This design was run with a modified .lib file in place of the original IHP SG13G2 PDK's. Gate delays, capacitances and power were changed (see the excerpt below), so these are not the results of the original IHP SG13G2. The PDK's .lef, .gds and wire RC files are unchanged.

`src/rtl/tmr_scrub_ctrl_pkg.sv`:
```
// Shared types and constants for the TMR RAM scrub controller.
package tmr_scrub_ctrl_pkg;

    typedef enum logic [1:0] {
        ST_IDLE = 2'd0,
        ST_ACC  = 2'd1,
        ST_CHK  = 2'd2,
        ST_WB   = 2'd3
    } state_e;

    localparam int ERR_W = 8;
    localparam logic [ERR_W-1:0] ERR_MAX = '1;

    function automatic logic [ERR_W-1:0] sat_inc(
        input logic [ERR_W-1:0] v
    );
        return (v == ERR_MAX) ? v : v + 1'b1;
    endfunction

endpackage

```
`src/rtl/tmr_scrub_ctrl_edac.sv`:
```
// Bitwise majority voter over the three RAM blocks with mismatch flag.
module tmr_scrub_ctrl_edac #(
    parameter int BITS = 8
) (
    input  logic [BITS-1:0] DIA,
    input  logic [BITS-1:0] DIB,
    input  logic [BITS-1:0] DIC,
    output logic [BITS-1:0] DO,
    output logic            ERR_DET_C
);

    assign DO = (DIA & DIB) | (DIA & DIC) | (DIB & DIC);
    assign ERR_DET_C = |((DIA ^ DIB) | (DIA ^ DIC));

endmodule

```
`src/rtl/tmr_scrub_ctrl.sv`:
```
// Host/scrub arbiter and sequencer for the triple-redundant RAM.
module tmr_scrub_ctrl
    import tmr_scrub_ctrl_pkg::*;
#(
    parameter int BITS      = 8,
    parameter int ABITS     = 10,
    parameter int SCRUB_DIV = 1024
) (
    input  logic             CLK,
    input  logic             RST,
    input  logic             HREQ,
    input  logic             HWE,
    input  logic [ABITS-1:0] HADDR,
    input  logic [BITS-1:0]  HWDATA,
    output logic [BITS-1:0]  HRDATA,
    output logic             HACK,
    output logic [ABITS-1:0] RADDR,
    output logic             RWE,
    output logic [BITS-1:0]  RWDATA,
    input  logic [BITS-1:0]  EDIA,
    input  logic [BITS-1:0]  EDIB,
    input  logic [BITS-1:0]  EDIC,
    input  logic             SCRUB_EN,
    input  logic             ERR_CLR,
    output logic [ERR_W-1:0] ERR_CNT,
    output logic             ERR_PULSE,
    output logic             SCRUB_WRAP
);

    localparam int TW = (SCRUB_DIV > 1) ? $clog2(SCRUB_DIV) : 1;
    localparam logic [TW-1:0] TICK_MAX = TW'(SCRUB_DIV - 1);

    state_e state_q, state_d;
    logic host_q, host_d;
    logic last_host_q, last_host_d;
    logic [TW-1:0] tick_q, tick_d;
    logic pend_q, pend_d;
    logic [ABITS-1:0] saddr_q, saddr_d;
    logic [ABITS-1:0] raddr_q, raddr_d;
    logic [BITS-1:0] rwdata_q, rwdata_d;
    logic [BITS-1:0] hrdata_q, hrdata_d;
    logic rwe_q, rwe_d;
    logic hack_q, hack_d;
    logic epulse_q, epulse_d;
    logic wrap_q, wrap_d;
    logic [ERR_W-1:0] errcnt_q, errcnt_d;

    logic [BITS-1:0] vdo;
    logic verr;
    logic host_req;
    logic grant_s;
    logic step_done;
    logic err_inc;
    logic tc;

    tmr_scrub_ctrl_edac #(
        .BITS(BITS)
    ) u_edac (
        .DIA      (EDIA),
        .DIB      (EDIB),
        .DIC      (EDIC),
        .DO       (vdo),
        .ERR_DET_C(verr)
    );

    // HREQ is still high during its own HACK cycle, so it is masked there
    assign host_req = HREQ && !hack_q;

    always_comb begin
        state_d     = state_q;
        host_d      = host_q;
        last_host_d = last_host_q;
        raddr_d     = raddr_q;
        rwdata_d    = rwdata_q;
        hrdata_d    = hrdata_q;
        rwe_d       = 1'b0;
        hack_d      = 1'b0;
        epulse_d    = 1'b0;
        wrap_d      = 1'b0;
        saddr_d     = saddr_q;
        grant_s     = 1'b0;
        step_done   = 1'b0;
        err_inc     = 1'b0;
        unique case (state_q)
            ST_IDLE: begin
                if (host_req && !(pend_q && last_host_q)) begin
                    state_d     = ST_ACC;
                    host_d      = 1'b1;
                    last_host_d = 1'b1;
                    raddr_d     = HADDR;
                    rwe_d       = HWE;
                    rwdata_d    = HWDATA;
                end else if (pend_q) begin
                    state_d     = ST_ACC;
                    host_d      = 1'b0;
                    last_host_d = 1'b0;
                    raddr_d     = saddr_q;
                    grant_s     = 1'b1;
                end
            end
            ST_ACC: begin
                if (rwe_q) begin
                    state_d = ST_IDLE;
                    hack_d  = 1'b1;
                end else begin
                    state_d = ST_CHK;
                end
            end
            ST_CHK: begin
                if (host_q) begin
                    hrdata_d = vdo;
                    hack_d   = 1'b1;
                end
                if (verr) begin
                    state_d  = ST_WB;
                    rwe_d    = 1'b1;
                    rwdata_d = vdo;
                    epulse_d = 1'b1;
                    err_inc  = 1'b1;
                end else begin
                    state_d   = ST_IDLE;
                    step_done = !host_q;
                end
            end
            ST_WB: begin
                state_d   = ST_IDLE;
                step_done = !host_q;
            end
            default: state_d = ST_IDLE;
        endcase
        if (step_done) begin
            saddr_d = saddr_q + 1'b1;
            wrap_d  = &saddr_q;
        end
    end

    always_comb begin
        if (ERR_CLR) begin
            errcnt_d = '0;
        end else if (err_inc) begin
            errcnt_d = sat_inc(errcnt_q);
        end else begin
            errcnt_d = errcnt_q;
        end
    end

    // A terminal tick while already pending is absorbed, never queued
    always_comb begin
        tc = (tick_q == TICK_MAX);
        if (!SCRUB_EN) begin
            tick_d = '0;
            pend_d = 1'b0;
        end else begin
            tick_d = tc ? '0 : tick_q + 1'b1;
            pend_d = grant_s ? 1'b0 : (tc ? 1'b1 : pend_q);
        end
    end

    always_ff @(posedge CLK or posedge RST) begin
        if (RST) begin
            state_q     <= ST_IDLE;
            host_q      <= 1'b0;
            last_host_q <= 1'b0;
            tick_q      <= '0;
            pend_q      <= 1'b0;
            saddr_q     <= '0;
            raddr_q     <= '0;
            rwdata_q    <= '0;
            hrdata_q    <= '0;
            rwe_q       <= 1'b0;
            hack_q      <= 1'b0;
            epulse_q    <= 1'b0;
            wrap_q      <= 1'b0;
            errcnt_q    <= '0;
        end else begin
            state_q     <= state_d;
            host_q      <= host_d;
            last_host_q <= last_host_d;
            tick_q      <= tick_d;
            pend_q      <= pend_d;
            saddr_q     <= saddr_d;
            raddr_q     <= raddr_d;
            rwdata_q    <= rwdata_d;
            hrdata_q    <= hrdata_d;
            rwe_q       <= rwe_d;
            hack_q      <= hack_d;
            epulse_q    <= epulse_d;
            wrap_q      <= wrap_d;
            errcnt_q    <= errcnt_d;
        end
    end

    assign HRDATA     = hrdata_q;
    assign HACK       = hack_q;
    assign RADDR      = raddr_q;
    assign RWE        = rwe_q;
    assign RWDATA     = rwdata_q;
    assign ERR_CNT    = errcnt_q;
    assign ERR_PULSE  = epulse_q;
    assign SCRUB_WRAP = wrap_q;

endmodule

```
`config.mk`:
```
export PLATFORM = ihp-sg13g2
export DESIGN_NAME = tmr_scrub_ctrl
export DESIGN_NICKNAME = d
export VERILOG_FILES = /design/src/rtl/tmr_scrub_ctrl_pkg.sv /design/src/rtl/tmr_scrub_ctrl_edac.sv /design/src/rtl/tmr_scrub_ctrl.sv
export SDC_FILE = /design/constraint.sdc
export NUM_CORES = 1
export LEC_CHECK = 0
export ABC_AREA = 1
export BUFFER_PORTS_ARGS = -buffer_cell sg13g2_buf_2
export CORE_ASPECT_RATIO = 1.1
export CORE_MARGIN = 25
export CORE_UTILIZATION = 33
export CTS_CLUSTER_SIZE = 4
export DETAILED_ROUTE_END_ITERATION = 6
export HOLD_SLACK_MARGIN = 0.15
export LIB_FILES = /design/modified/sg13g2_stdcell_typ_1p20V_25C.lib
export PLACE_DENSITY = 0.64
export SLEW_MARGIN = 25
export SYNTH_ARGS = -nofsm -noshare
export SYNTH_HDL_FRONTEND = slang
export SYNTH_SLANG_ARGS = --single-unit
```
`constraint.sdc`:
```
create_clock -name CLK -period 1.9 [get_ports CLK]
set_input_delay 0.19 -clock CLK [delete_from_list [all_inputs] [get_ports CLK]]
set_output_delay 0.19 -clock CLK [all_outputs]
set_load 0.01 [all_outputs]
```
`ihp-sg13g2_excerpts/config.mk`:
```
# From ihp-sg13g2/config.mk (excerpt)
# The design's config.mk overrides what is set with ?=.
export DONT_USE_CELLS += \
sg13g2_lgcp_1 \
sg13g2_sighold \
sg13g2_slgcp_1 \
sg13g2_dfrbp_2
export CORE_MARGIN ?= 17.5
export PLACE_DENSITY ?= 0.65
export MIN_ROUTING_LAYER    ?= Metal2
export MAX_ROUTING_LAYER    ?= Metal5
```
`ihp-sg13g2_excerpts/tech.lef`:
```
# From ihp-sg13g2/lef/sg13g2_tech.lef (excerpt)
LAYER Metal2
  TYPE ROUTING ;
  DIRECTION VERTICAL ;
  PITCH 0.48 ;
  WIDTH 0.20 ;
END Metal2
LAYER Metal3
  TYPE ROUTING ;
  DIRECTION HORIZONTAL ;
  PITCH 0.42 ;
  WIDTH 0.20 ;
END Metal3
LAYER Metal4
  TYPE ROUTING ;
  DIRECTION VERTICAL ;
  PITCH 0.48 ;
  WIDTH 0.20 ;
END Metal4
LAYER Metal5
  TYPE ROUTING ;
  DIRECTION HORIZONTAL ;
  PITCH 0.42 ;
  WIDTH 0.20 ;
END Metal5
# From ihp-sg13g2/lef/sg13g2_stdcell.lef (excerpt)
SITE CoreSite
  CLASS CORE ;
  SIZE 0.48 BY 3.78 ;
END CoreSite
```
`ihp-sg13g2_excerpts/setRC.tcl`:
```
# From ihp-sg13g2/setRC.tcl (excerpt)
# Resistance in kohm and capacitance in pF, per um of wire. Final timing uses extracted values instead.
set_layer_rc -layer Metal2 -resistance 2.53519E-03 -capacitance 1.69121E-04
set_layer_rc -layer Metal3 -resistance 1.54329E-03 -capacitance 1.82832E-04
set_layer_rc -layer Metal4 -resistance 6.31424E-04 -capacitance 1.66454E-04
set_layer_rc -layer Metal5 -resistance 6.84051E-04 -capacitance 8.57431E-05
set_wire_rc -signal -resistance 2.07259E-03 -capacitance 1.73072E-04
set_wire_rc -clock -resistance 2.48603E-03 -capacitance 1.44812E-04
```
`ihp-sg13g2_excerpts/modified/cells.lib`:
```
/* modified .lib: these are not the original PDK's values */
/* An excerpt, not the whole library; the values are the modified ones that the flow read. It holds,
   for a selection of cell families, the type with the most total area after synthesis (run 1). Some
   cells of the worst setup path after layout (run 1) are included. Delay tables are given for some
   arcs of that path, cut to the rows and columns near its slews and loads. Where several tables fit
   an arc's edges, the slowest sets its delay; tables that set no delay on this path are left out.
   Further tables are examples, with their first few index points only. Everything else is left out.
   */
/* /design/modified/sg13g2_stdcell_typ_1p20V_25C.lib (modified) */
library (sg13g2_stdcell_typ_1p20V_25C) {
  delay_model : table_lookup;
  capacitive_load_unit (1,pf);
  leakage_power_unit : "1pW";
  time_unit : "1ns";
  voltage_unit : "1V";
  nom_voltage : 1.2;
  power_lut_template (POWER_7x7ds1) {
    variable_1 : input_transition_time;
    variable_2 : total_output_net_capacitance;
  }
  lu_table_template (TIMING_DELAY_7x7ds1) {
    variable_1 : input_net_transition;
    variable_2 : total_output_net_capacitance;
  }
  power_lut_template (passive_POWER_7x1ds1) {
    variable_1 : input_transition_time;
  }
  cell (sg13g2_a22oi_1) {
    area : 10.8486;
    cell_leakage_power : 95.8169;
    pin (Y) {
      direction : "output";
      function : "!((A1*A2)+(B1*B2))";
      timing () {
        related_pin : "A1";
        timing_sense : negative_unate;
        timing_type : combinational;
        cell_rise (TIMING_DELAY_7x7ds1) {
          index_1 ("0.0186, 0.0966");
          index_2 ("0.001, 0.0234, 0.039");
          values ( \
            "0.0789499, 0.270903, 0.402582", \
            "0.119761, 0.31953, 0.451753" \
          );
        }
      }
    }
    pin (A1) {
      direction : "input";
      capacitance : 0.00248289;
    }
    pin (A2) {
      direction : "input";
      capacitance : 0.00247655;
    }
    pin (B1) {
      direction : "input";
      capacitance : 0.0024303;
    }
    pin (B2) {
      direction : "input";
      capacitance : 0.00241231;
    }
  }
  cell (sg13g2_buf_8) {
    area : 23.5872;
    cell_leakage_power : 436.395;
    pin (X) {
      direction : "output";
      function : "A";
    }
    pin (A) {
      direction : "input";
      capacitance : 0.00745223;
    }
  }
  cell (sg13g2_dfrbpq_1) {
    area : 48.9888;
    cell_leakage_power : 270.573;
    pin (Q) {
      direction : "output";
      function : "IQ";
      timing () {
        related_pin : "CLK";
        timing_sense : non_unate;
        timing_type : rising_edge;
        cell_rise (TIMING_DELAY_7x7ds1) {
          index_1 ("0.0186, 0.0966");
          index_2 ("0.001, 0.0234");
          values ( \
            "0.196953, 0.279161", \
            "0.244293, 0.327225" \
          );
        }
      }
    }
    pin (CLK) {
      direction : "input";
      capacitance : 0.00252041;
      internal_power () {
        rise_power (passive_POWER_7x1ds1) {
          index_1 ("0.0186, 0.0966");
          values ( \
            "0.017233, 0.0166304" \
          );
        }
      }
    }
    pin (D) {
      direction : "input";
      capacitance : 0.00129185;
    }
    pin (RESET_B) {
      direction : "input";
      capacitance : 0.00462886;
    }
    ff (IQ,IQN) {
      clear : "RESET_B'";
      clocked_on : "CLK";
      next_state : "D";
    }
  }
  cell (sg13g2_dlygate4sd3_1) {
    area : 16.3296;
    pin (X) {
      direction : "output";
      function : "A";
      timing () {
        related_pin : "A";
        timing_sense : positive_unate;
        timing_type : combinational;
        cell_rise (TIMING_DELAY_7x7ds1) {
          index_1 ("0.0186, 0.0966");
          index_2 ("0.001, 0.0234, 0.039");
          values ( \
            "0.441665, 0.541382, 0.598781", \
            "0.493656, 0.593422, 0.650717" \
          );
        }
      }
    }
    pin (A) {
      direction : "input";
      capacitance : 0.00130652;
    }
  }
  cell (sg13g2_inv_1) {
    area : 5.4432;
    cell_leakage_power : 43.4722;
    pin (Y) {
      direction : "output";
      function : "!(A)";
      timing () {
        related_pin : "A";
        timing_sense : negative_unate;
        timing_type : combinational;
        cell_rise (TIMING_DELAY_7x7ds1) {
          index_1 ("0.0186, 0.0966");
          index_2 ("0.001, 0.0234, 0.039");
          values ( \
            "0.0185082, 0.0764072, 0.115323", \
            "0.0358501, 0.114641, 0.155108" \
          );
        }
      }
    }
    pin (A) {
      direction : "input";
      capacitance : 0.00209324;
    }
  }
  cell (sg13g2_nand2_1) {
    area : 7.2576;
    cell_leakage_power : 48.7474;
    pin (Y) {
      direction : "output";
      function : "!(A*B)";
      timing () {
        related_pin : "A";
        timing_sense : negative_unate;
        timing_type : combinational;
        cell_fall (TIMING_DELAY_7x7ds1) {
          index_1 ("0.0186, 0.0966");
          index_2 ("0.001, 0.0234");
          values ( \
            "0.0346717, 0.142763", \
            "0.0608709, 0.190439" \
          );
        }
      }
      internal_power () {
        related_pin : "B";
        rise_power (POWER_7x7ds1) {
          index_1 ("0.0186, 0.0966");
          index_2 ("0.001, 0.0234, 0.039");
          values ( \
            "0.00314577, 0.0033837, 0.00334389", \
            "0.00289975, 0.00316417, 0.00317255" \
          );
        }
      }
    }
    pin (A) {
      direction : "input";
      capacitance : 0.00268391;
    }
    pin (B) {
      direction : "input";
      capacitance : 0.00276965;
    }
  }
  cell (sg13g2_nor2_1) {
    area : 7.2576;
    cell_leakage_power : 43.9495;
    pin (Y) {
      direction : "output";
      function : "!(A+B)";
      internal_power () {
        related_pin : "B";
        rise_power (POWER_7x7ds1) {
          index_1 ("0.0186, 0.0966");
          index_2 ("0.001, 0.0234");
          values ( \
            "0.0023832, 0.00282896", \
            "0.0022942, 0.00255872" \
          );
        }
      }
    }
    pin (A) {
      direction : "input";
      capacitance : 0.00316231;
    }
    pin (B) {
      direction : "input";
      capacitance : 0.00303582;
    }
  }
  cell (sg13g2_nor2_2) {
    area : 10.8864;
    pin (Y) {
      direction : "output";
      function : "!(A+B)";
      timing () {
        related_pin : "B";
        timing_sense : negative_unate;
        timing_type : combinational;
        cell_rise (TIMING_DELAY_7x7ds1) {
          index_1 ("0.0186, 0.0966");
          index_2 ("0.001, 0.0234");
          values ( \
            "0.028576, 0.0913718", \
            "0.0474581, 0.122583" \
          );
        }
      }
    }
    pin (A) {
      direction : "input";
      capacitance : 0.00603545;
    }
    pin (B) {
      direction : "input";
      capacitance : 0.00582849;
    }
  }
  cell (sg13g2_o21ai_1) {
    area : 9.072;
    cell_leakage_power : 78.5168;
    pin (Y) {
      direction : "output";
      function : "!((A1+A2)*B1)";
      timing () {
        related_pin : "B1";
        timing_sense : negative_unate;
        timing_type : combinational;
        when : "(!A1 * A2)";
        cell_rise (TIMING_DELAY_7x7ds1) {
          index_1 ("0.0186, 0.0966, 0.174");
          index_2 ("0.001, 0.0234");
          values ( \
            "0.0243765, 0.0965926", \
            "0.0464926, 0.136948", \
            "0.0581364, 0.170609" \
          );
        }
      }
    }
    pin (A1) {
      direction : "input";
      capacitance : 0.00350641;
    }
    pin (A2) {
      direction : "input";
      capacitance : 0.00347422;
    }
    pin (B1) {
      direction : "input";
      capacitance : 0.00333802;
    }
  }
  cell (sg13g2_xnor2_1) {
    area : 14.5152;
    cell_leakage_power : 140.232;
    pin (Y) {
      direction : "output";
      function : "!(A^B)";
      timing () {
        related_pin : "A";
        timing_sense : non_unate;
        timing_type : combinational;
        cell_rise (TIMING_DELAY_7x7ds1) {
          index_1 ("0.0186, 0.0966, 0.174");
          index_2 ("0.001, 0.0234, 0.039");
          values ( \
            "0.0745227, 0.255389, 0.378595", \
            "0.112255, 0.299459, 0.423164", \
            "0.135695, 0.337523, 0.462297" \
          );
        }
      }
    }
    pin (A) {
      direction : "input";
      capacitance : 0.00387904;
    }
    pin (B) {
      direction : "input";
      capacitance : 0.00351093;
    }
  }
}
```
(results with the modified .lib)
# Cells and area after synthesis (run 1), for the excerpt's cell types
synth_cells_by_type:
  columns: ["cell", "count", "area_um2"]
  rows:
  - ["dfrbpq_1", 62, 3037.3]
  - ["nand2_1", 79, 573.4]
  - ["nor2_1", 79, 573.4]
  - ["inv_1", 65, 353.8]
  - ["o21ai_1", 31, 281.2]
  - ["nor2_2", 14, 152.4]
  - ["xnor2_1", 9, 130.6]
  - ["a22oi_1", 10, 108.5]
  - ["buf_8", 2, 47.2]
  - ["types not in the excerpt (13)", 87, 865.5]
  - ["all cells", 438, 6123.2]

# Cell delays on the worst setup path of the routed design (run 1)
# With extracted wires. A load is pins plus wire; the timer also models wire resistance, so a delay can differ from the table's value at that load.
layout_launch:
  path_type: "input port to flip-flop"
  port_arrival_ns: 0.1900
layout_arcs:
  columns: ["cell", "pins", "edges", "wire_delay_in_ns", "in_slew_ns", "output_load_pF", "cell_delay_ns", "t_out_ns"]
  rows:
  - ["dlygate4sd3_1", "A->X", "fall->fall", 0.0000, 0.0001, 0.0030, 0.4553, 0.6453]
  - ["buf_2", "A->X", "fall->fall", 0.0000, 0.0473, 0.0094, 0.1098, 0.7551]
  - ["nor2_2", "B->Y", "fall->rise", 0.0001, 0.0357, 0.0056, 0.0461, 0.8014]
  - ["dlygate4sd3_1", "A->X", "rise->rise", 0.0000, 0.0395, 0.0047, 0.4721, 1.2735]
  - ["nor2_1", "A->Y", "rise->fall", 0.0000, 0.0519, 0.0019, 0.0358, 1.3093]
  - ["dlygate4sd3_1", "A->X", "fall->fall", 0.0000, 0.0218, 0.0025, 0.4684, 1.7777]
  - ["inv_1", "A->Y", "fall->rise", 0.0000, 0.0456, 0.0112, 0.0541, 1.8319]
  - ["nand2_1", "A->Y", "rise->fall", 0.0001, 0.0506, 0.0067, 0.0754, 1.9074]
  - ["o21ai_1", "B1->Y", "fall->rise", 0.0001, 0.0752, 0.0096, 0.0732, 1.9806]
  - ["o21ai_1", "A2->Y", "rise->fall", 0.0002, 0.1266, 0.0022, 0.0682, 2.0490]
layout_capture:
  arrival_ns: 2.0490
  required_ns: 2.1127
  path_slack_ns: 0.0637

(results with the modified .lib)
==> results of run 1 <==
==> cells by family after synthesis <==
logic type	Yosys count	share of synthesized area
AND/OR/NAND/NOR	228	0.304
buffers and inverters	78	0.0797
flip-flops	62	0.496
AO/OA/AOI/OAI	60	0.0965
XOR/XNOR	10	0.0237
==> path summary, 6_finish.rpt <==
check                                start    endpoint  slack [ns]  cells after the start
worst max-delay path               EDIC[7]   RWDATA[7]        0.06                     10
worst min-delay path               EDIC[2]   HRDATA[2]        0.17                      5
worst max register to register  saddr_q[1]  saddr_q[9]        0.44                      7
worst min register to register   tick_q[0]   tick_q[0]        0.34                      1
max in group asynchronous              RST  saddr_q[9]        1.10                      4
min in group asynchronous              RST   HRDATA[6]        0.32                      3
==> where the power goes <==
group          switching, mW  internal, mW  total (mW)
clock                  0.435          1.85        2.28
sequential             0.149          3.66        3.81
combinational          0.678         0.736        1.41
==> area by class of cell <==
cell class,count,area share
clock buffers,19,0.0938
inverters,70,0.0486
multi-input cells,298,0.318
flip-flops and latches,62,0.371
repair buffers,138,0.169
==> routing by layer <==
layer	track usage	vias up	share of wire
Metal5	0	-	0
Metal4	0.00222	0	0.030
Metal3	0.0835	50	0.42
Metal2	0.142	1343	0.55
Metal1	-	1711	-
==> cell usage in the layout, fill, tap and decap left out, types with 2 or more instances in the layout <==
master / netlist / routed
a21oi_1: 11 / 11
xnor2_1: 9 / 9
nand2_1: 79 / 79
buf_1: 6 / 28
nor2b_2: 2 / 2
dlygate4sd3_1: 0 / 25
inv_1: 65 / 65
nor2_1: 79 / 79
nor3_2: 4 / 4
nor3_1: 27 / 27
buf_16: 0 / 16
o21ai_1: 31 / 31
nand2_2: 7 / 7
a21o_1: 8 / 8
nor2b_1: 13 / 13
inv_4: 2 / 2
a22oi_1: 10 / 10
nand3_1: 2 / 2
nor2_2: 14 / 14
inv_2: 3 / 3
dfrbpq_1: 62 / 62
buf_2: 0 / 87
==> worst max-delay path: stages <==
cell and delay, ns:
dlygate4sd3_1 0.46, buf_2 0.11, nor2_2 0.05, dlygate4sd3_1 0.47, nor2_1 0.04, dlygate4sd3_1 0.47, inv_1 0.05, nand2_1 0.08
o21ai_1 0.07, o21ai_1 0.07
==> registers in the layout, indices dropped and copies added (netlist names) <==
signal	count
HACK	1
RWE	1
RWDATA	8
ERR_CNT	8
tick_q	10
state_q	2
pend_q	1
saddr_q	10
HRDATA	8
last_host_q	1
SCRUB_WRAP	1
RADDR	10
ERR_PULSE	1
==> metrics.cfg, run 1 <==
[timing]
tightestPinTransition_ns=0.300
max_freq_ghz=0.545
fin_ws_ns=0.0637
drv_fanout=1
relSlewSlack=0.880
period_share=0.966
hold_viol_final=0
setup_viol=0
rsz0062_at_grt=false
whs_ns=0.170
fin_worst_skew_ns=0.00772
drv_slew=0
min_period_ns=1.84
setup_tns_ns=0

[placement]
placedCellCount=543
io_buffers=85
dp_hpwl_mm=10.6
gp_congestion=0.510
place_ws_ns=0.371
placed_area_um2=7010

[global_routing]
antenna_found_initial=0
grt_pass1_vias=3293
grt_pass1_wl_mm=21.0
grt_max_degree=17
grt_usage=0.0553
grt.overflow.total=0

[final_layout]
regArea_um2=3040
fillers=1133
fin_util=0.453
nets=635
fin_cells=587
multi_input_area_um2=2600
area_delta_synth_final_pct=33.6
antenna_cells=0
drive_gt1_frac=0.233
final_area_um2=8180

[floorplan]
num_tap_cells=0
placementRows=37
chipWidth_um=180
start_util=0.339
dieArea_um2=34700
coreArea_um2=18100
die_h_um=193
io_pins=86

[outcome]
status=finished with violations
failed_checks=max-fanout violations

[clocking]
cts.clk_slew.worst_paths_ns=0.04
cts_resized=0
htree_levels=4
cts.hold.buffers_added=25
cts_tree=built
cts_made_buffers=17
cts_setup_buffers=0
cts.sinks=62
clk_latency_ns=0.36
cts_root_buf=buf_8
cts_buffer_depth=2

[detailed_routing]
wl_per_cell_um=23.0
vias_per_cell=5.29
final_antenna_net_count=0
wl_metal4_um=403
dr.pass1.iters=4
drt_iter0_markers=200
drc=0
metal3_length_mm=5.61
drt-total-wl_mm=13.5
vias=3104
metal2Wirelength_mm=7.48

[yosys]
synthesis.area_um2=6120
synth_top_area_frac=0.496
yosysTopAreaCell=dfrbpq_1
yosys_warnings=1
ys_ff_latch=62
ys_seq_area_frac=0.496
ys.flop_type=dfrbpq_1
ys_types=22
syn_nets=486
synth_area_leaders=dfrbpq_1 (50%), nand2_1 (9.4%), nor2_1 (9.4%), inv_1 (5.8%), o21ai_1 (4.6%)
postSynthAreaPerCell_um2=14.0
synthCells=438
synthTopCellsByCount=nand2_1 (79), nor2_1 (79), inv_1 (65)

[worst_hold_path]
hp-class=in -> reg

[critical_path]
end_kind=flip-flop
path_class=in -> reg
crit_arrival_ns=2.05
crit_fanout=2
crit_path_start_kind=primary input
worstPathRequired_ns=2.11

[power_and_ir_drop]
leakage_nw=419
total_power_mw=7.51
power.density_nw_per_um2=918
ir_worst_vdd_mv=8.08

[flow_run]
max_cap_violations=0

No activity file was read; power rests on OpenSTA's default activity.
==> inputs of run 2 (changes only) <==
PLACE_DENSITY = default   (was 0.64)
PLACE_DENSITY_LB_ADDON = 0.25   (was default)
(results with the modified .lib)
==> run 2 against run 1 <==
  * The run still ends with max-fanout violations unresolved
  * Clock skew shrank 0.0034 ns
  * Core utilization is essentially flat
  * Routed wire length decreased by 3.7%
  * Flip-flop and latch count did not move
  * Total power down 0.25%
  * Fmax is 19% higher
  * Via count shrank 1.0%
  * Register-to-register slack better by 0.11 ns
  * Count of clock-buffer cells in the layout is the same
  * Final area is essentially flat
  * Non-clock buffer count increased by 1
  * Hold slack worse by 0.0021 ns
  * Largest cell class unchanged
==> metrics.cfg, run 2 (synthesis results as in run 1) <==
[floorplan]
num_tap_cells=0
start_util=0.339
placementRows=37
die_h_um=193
io_pins=86
coreArea_um2=18100
dieArea_um2=34700
chipWidth_um=180

[clocking]
cts_tree=built
cts_buffer_depth=2
cts.clk_slew.worst_paths_ns=0.03
htree_levels=4
cts_resized=0
cts_root_buf=buf_8
cts.sinks=62
cts_made_buffers=17
clk_latency_ns=0.36

[final_layout]
mostFrequentLayoutCell=buf_2
final_cell_mix=buf_2 (89), nor2_1 (79), nand2_1 (79)
drive_gt1_frac=0.236
antenna_cells=0
area_delta_synth_final_pct=33.7
fin_util=0.453
fillers=1113
nets=636

[global_routing]
grt_max_degree=17
grt_pass1_wl_mm=20.2
grt.overflow.total=0
grt_usage=0.0527
antenna_found_initial=0
grt_pass1_vias=3149

[worst_hold_path]
hold_start=EDIC[2]
worstHoldPathCells=5
hp-class=in -> reg
hold_end=HRDATA[2]

[power_and_ir_drop]
leakage_nw=422
power.density_nw_per_um2=915
ir_worst_vdd_mv=12.4
total_power_mw=7.49

[outcome]
status=finished with violations
failed_checks=max-fanout violations

[critical_path]
crit_fanout=8
r2r-start=HACK
crit_family=buffers and inverters
cp-startpoint=EDIA[2]
cp_num_buf_inv=4
crit_arrival_ns=1.74
crit_path_start_kind=primary input
crit_top_cell=nor2_2
cpPeakStageDelay_ns=0.44
rrSetupSlack_ns=0.55
worstPathRequired_ns=2.10
path_class=in -> reg
rr_worst_depth=8
critPathSlowestCell=dlygate4sd3_1
worstPathCellList=dlygate4sd3_1, buf_2, inv_1, nor3_1, nor2_1, nor2_1, nand2_2, nor2_2, nor2_2, nor2_2, buf_1, nand2_1, o21ai_1
end_kind=flip-flop
timing.rr.end=RADDR[6]

[timing]
tightestPinTransition_ns=0.282
max_freq_ghz=0.650
drv_fanout=1
fin_worst_skew_ns=0.00437
drv_slew=0
rsz0062_at_grt=false
period_share=0.810
relSlewSlack=0.887
min_period_ns=1.54
setup_viol=0
hold_viol_final=0
setup_tns_ns=0
whs_ns=0.168

[detailed_routing]
drc=0
wl_per_cell_um=22.1
drt-total-wl_mm=13.0
drt_iter0_markers=139
vias=3072
vias_per_cell=5.22
final_antenna_net_count=0
dr.pass1.iters=4

[placement]
gp_congestion=0.524
dp_hpwl_mm=10.6
io_buffers=85

[flow_run]
max_cap_violations=0

-- run 2: per-layer routing --
layer,routed length (um),GRT usage,vias up
Metal1,-,-,1719
Metal2,7110,0.133,1326
Metal3,5740,0.0829,27
Metal4,152,0,0
Metal5,0,0,-
-- run 2: worst max path at each step --
stage	end	slack, ns	depth (start not counted)
6_report	RWDATA[7]	0.36	13
5_1_grt	RWDATA[7]	0.18	13
4_1_cts	RWDATA[7]	0.35	13
3_5_place_dp	RWDATA[7]	0.39	13
3_3_place_gp	RWDATA[5]	0.40	13
2_1_floorplan	ERR_CNT[0]	0.52	1
-- run 2: per-stage QoR --
step                      cells  instance area, um^2  setup slack [ns]
after floorplan             438                 6120             0.518
after global placement      545                 7030             0.397
after detailed placement    545                 7030             0.390
after CTS                   588                 8180             0.355
after global routing        588                 8180             0.183
final                       588                 8180             0.361
-- run 2: layout make-up --
cell class	count	area, um^2	area share
clock buffer	19	767	0.0938
inverter	70	397	0.0485
multi-input combinational	298	2600	0.317
sequential	62	3040	0.371
timing repair buffer	139	1380	0.169
-- run 2: timing repair --
action	CTS	global route
hold buffers	24	0
setup buffers	0	0
endpoints found under the hold margin	33	0
-- run 2: power breakdown --
| group | switching (mW) | total, mW | internal (mW) |
|---|---|---|---|
| clock network | 0.418 | 2.27 | 1.85 |
| logic | 0.664 | 1.40 | 0.741 |
| registers | 0.157 | 3.82 | 3.66 |
| total | 1.24 | 7.49 | 6.25 |
-- run 2: worst register-to-register path: stages, from the launching register on --
cell	delay (ns)
dfrbpq_1	0.25
inv_1	0.04
nand2_1	0.05
inv_1	0.03
o21ai_1	0.09
buf_1	0.21
buf_1	0.25
a21oi_1	0.10
a22oi_1	0.14
==> inputs of run 3 (changes only) <==
clock period = 1.55 ns   (was 1.9 ns; I/O delays follow)
(results with the modified .lib)
==> run 3 against run 2 <==
  * The flow still finishes with violations (max-fanout violations)
  * Die area is the same
  * Final area grew 2.1%
  * Clock power up 23%
  * Count of clock-buffer cells in the layout unchanged
  * Hold slack lost 0.00078 ns
  * Clock skew increased by 0.0019 ns
  * Routed wire length rose by 1.8%
  * Largest power group unchanged
==> metrics.cfg, run 3 (synthesis results as in run 1) <==
[outcome]
status=finished with violations
failed_checks=max-fanout violations

[power_and_ir_drop]
swShare=0.167
power_frac_comb=0.197
leakage_nw=418
internal_power_mw=7.75
seqPwrFrac=0.503
power.density_nw_per_um2=1110
power_switching_mw=1.55
ir_worst_vdd_mv=8.60
clkPwrFrac=0.300

[final_layout]
nets=646
fillers=1100
antenna_cells=0
final_cell_mix=buf_2 (93), nor2_1 (79), nand2_1 (79)
drive_gt1_frac=0.244
area_delta_synth_final_pct=36.5
mostFrequentLayoutCell=buf_2

[timing]
setup_viol=0
drv_fanout=1
max_freq_ghz=0.706
min_period_ns=1.42
tightestPinTransition_ns=0.280
rsz0062_at_grt=false
period_share=0.914
hold_viol_final=0
drv_slew=0
fin_worst_skew_ns=0.00629
whs_ns=0.167
setup_tns_ns=0
relSlewSlack=0.888

[global_routing]
grt_max_degree=17
grt.overflow.total=0
grt_pass1_vias=3310
grt_pass1_wl_mm=20.6
grt_usage=0.0537
antenna_found_initial=0

[critical_path]
crit_path_start_kind=primary input
crit_fanout=8
path_class=in -> reg
worstPathRequired_ns=1.76
crit_arrival_ns=1.62
end_kind=flip-flop

[floorplan]
io_pins=86
num_tap_cells=0
placementRows=37
die_h_um=193
start_util=0.339
dieArea_um2=34700
chipWidth_um=180
coreArea_um2=18100

[detailed_routing]
drc=0
drt-total-wl_mm=13.2
final_antenna_net_count=0
vias=3170
wl_per_cell_um=22.1
dr.pass1.iters=4
drt_iter0_markers=161
vias_per_cell=5.30

[clocking]
cts.clk_slew.worst_paths_ns=0.04
cts_root_buf=buf_8
cts_buffer_depth=2
cts_tree=built
cts_made_buffers=17
cts.sinks=62
clk_latency_ns=0.36
htree_levels=4

[placement]
io_buffers=85
dp_hpwl_mm=10.6
gp_congestion=0.526

[flow_run]
max_cap_violations=0

[worst_hold_path]
hp-class=in -> reg

-- run 3: cell count changes in the layout (fill, tap and decap cells not counted) --
cell           delta
buf_2             +4
buf_8             +2
a21oi_2           +1
a21oi_1           -1
buf_1             -2
dlygate4sd3_1     +6
-- run 3: worst paths after layout --
path	endpoint	from	slack (ns)	cells after the start
max	SCRUB_WRAP	EDIC[6]	0.13	13
max in group asynchronous	ERR_CNT[3]	RST	0.32	5
min in group asynchronous	tick_q[2]	RST	0.63	3
min	HRDATA[6]	EDIB[6]	0.17	4
max reg2reg	RADDR[4]	HACK	0.15	8
min reg2reg	tick_q[0]	tick_q[0]	0.33	1
-- run 3: through the flow --
| stage | power (mW) | util | setup slack (ns) | cells | area, um^2 |
|---|---|---|---|---|---|
| finish | 9.30 | 0.463 | 0.134 | 598 | 8360 |
| global route | 9.67 | 0.463 | 0.00744 | 598 | 8360 |
| CTS | 9.29 | 0.459 | 0.0813 | 595 | 8290 |
| detailed placement | 6.42 | 0.390 | 0.120 | 546 | 7040 |
| global placement | 6.40 | 0.390 | 0.106 | 546 | 7040 |
| floorplan | 5.71 | - | 0.203 | 438 | 6120 |
-- run 3: final cells by class --
cell class	instances	area, um^2	share of cell area
Sequential cell	62	3040	0.363
Timing Repair Buffer	149	1550	0.186
Inverter	70	397	0.0475
Clock buffer	19	767	0.0918
Multi-Input combinational cell	298	2600	0.312
-- run 3: what timing repair did --
action                                  in CTS  in global routing
hold endpoints to repair                    37                  0
setup buffers                                0                  3
hold buffers                                30                  0
endpoints found under the setup margin       0                 16
resized for setup                            0                  9
-- run 3: worst max-delay path: stages --
cell           delay [ns]
dlygate4sd3_1        0.44
buf_2                0.11
nand2_1              0.08
nand2_1              0.07
nand2_1              0.07
nor2_1               0.08
nand2_2              0.07
nor2_2               0.11
nor2_2               0.06
nor2_2               0.12
buf_8                0.15
nand2b_2             0.06
nor3_2               0.06
-- run 3: routing by layer --
metal,wire (um),up-vias,global-route usage
Metal2,6940,1393,0.129
Metal3,6080,41,0.0898
Metal1,-,1736,-
Metal4,209,0,0
Metal5,0,-,0
-- run 3: power by group through the flow --
stage	sequential, mW	clock, mW	combinational (mW)
3_5_place_dp	4.73	0	1.69
4_1_cts	4.69	2.83	1.77
2_1_floorplan	4.75	0	0.958
6_report	4.68	2.79	1.83
3_3_place_gp	4.72	0	1.68
5_1_grt	4.73	2.91	2.03
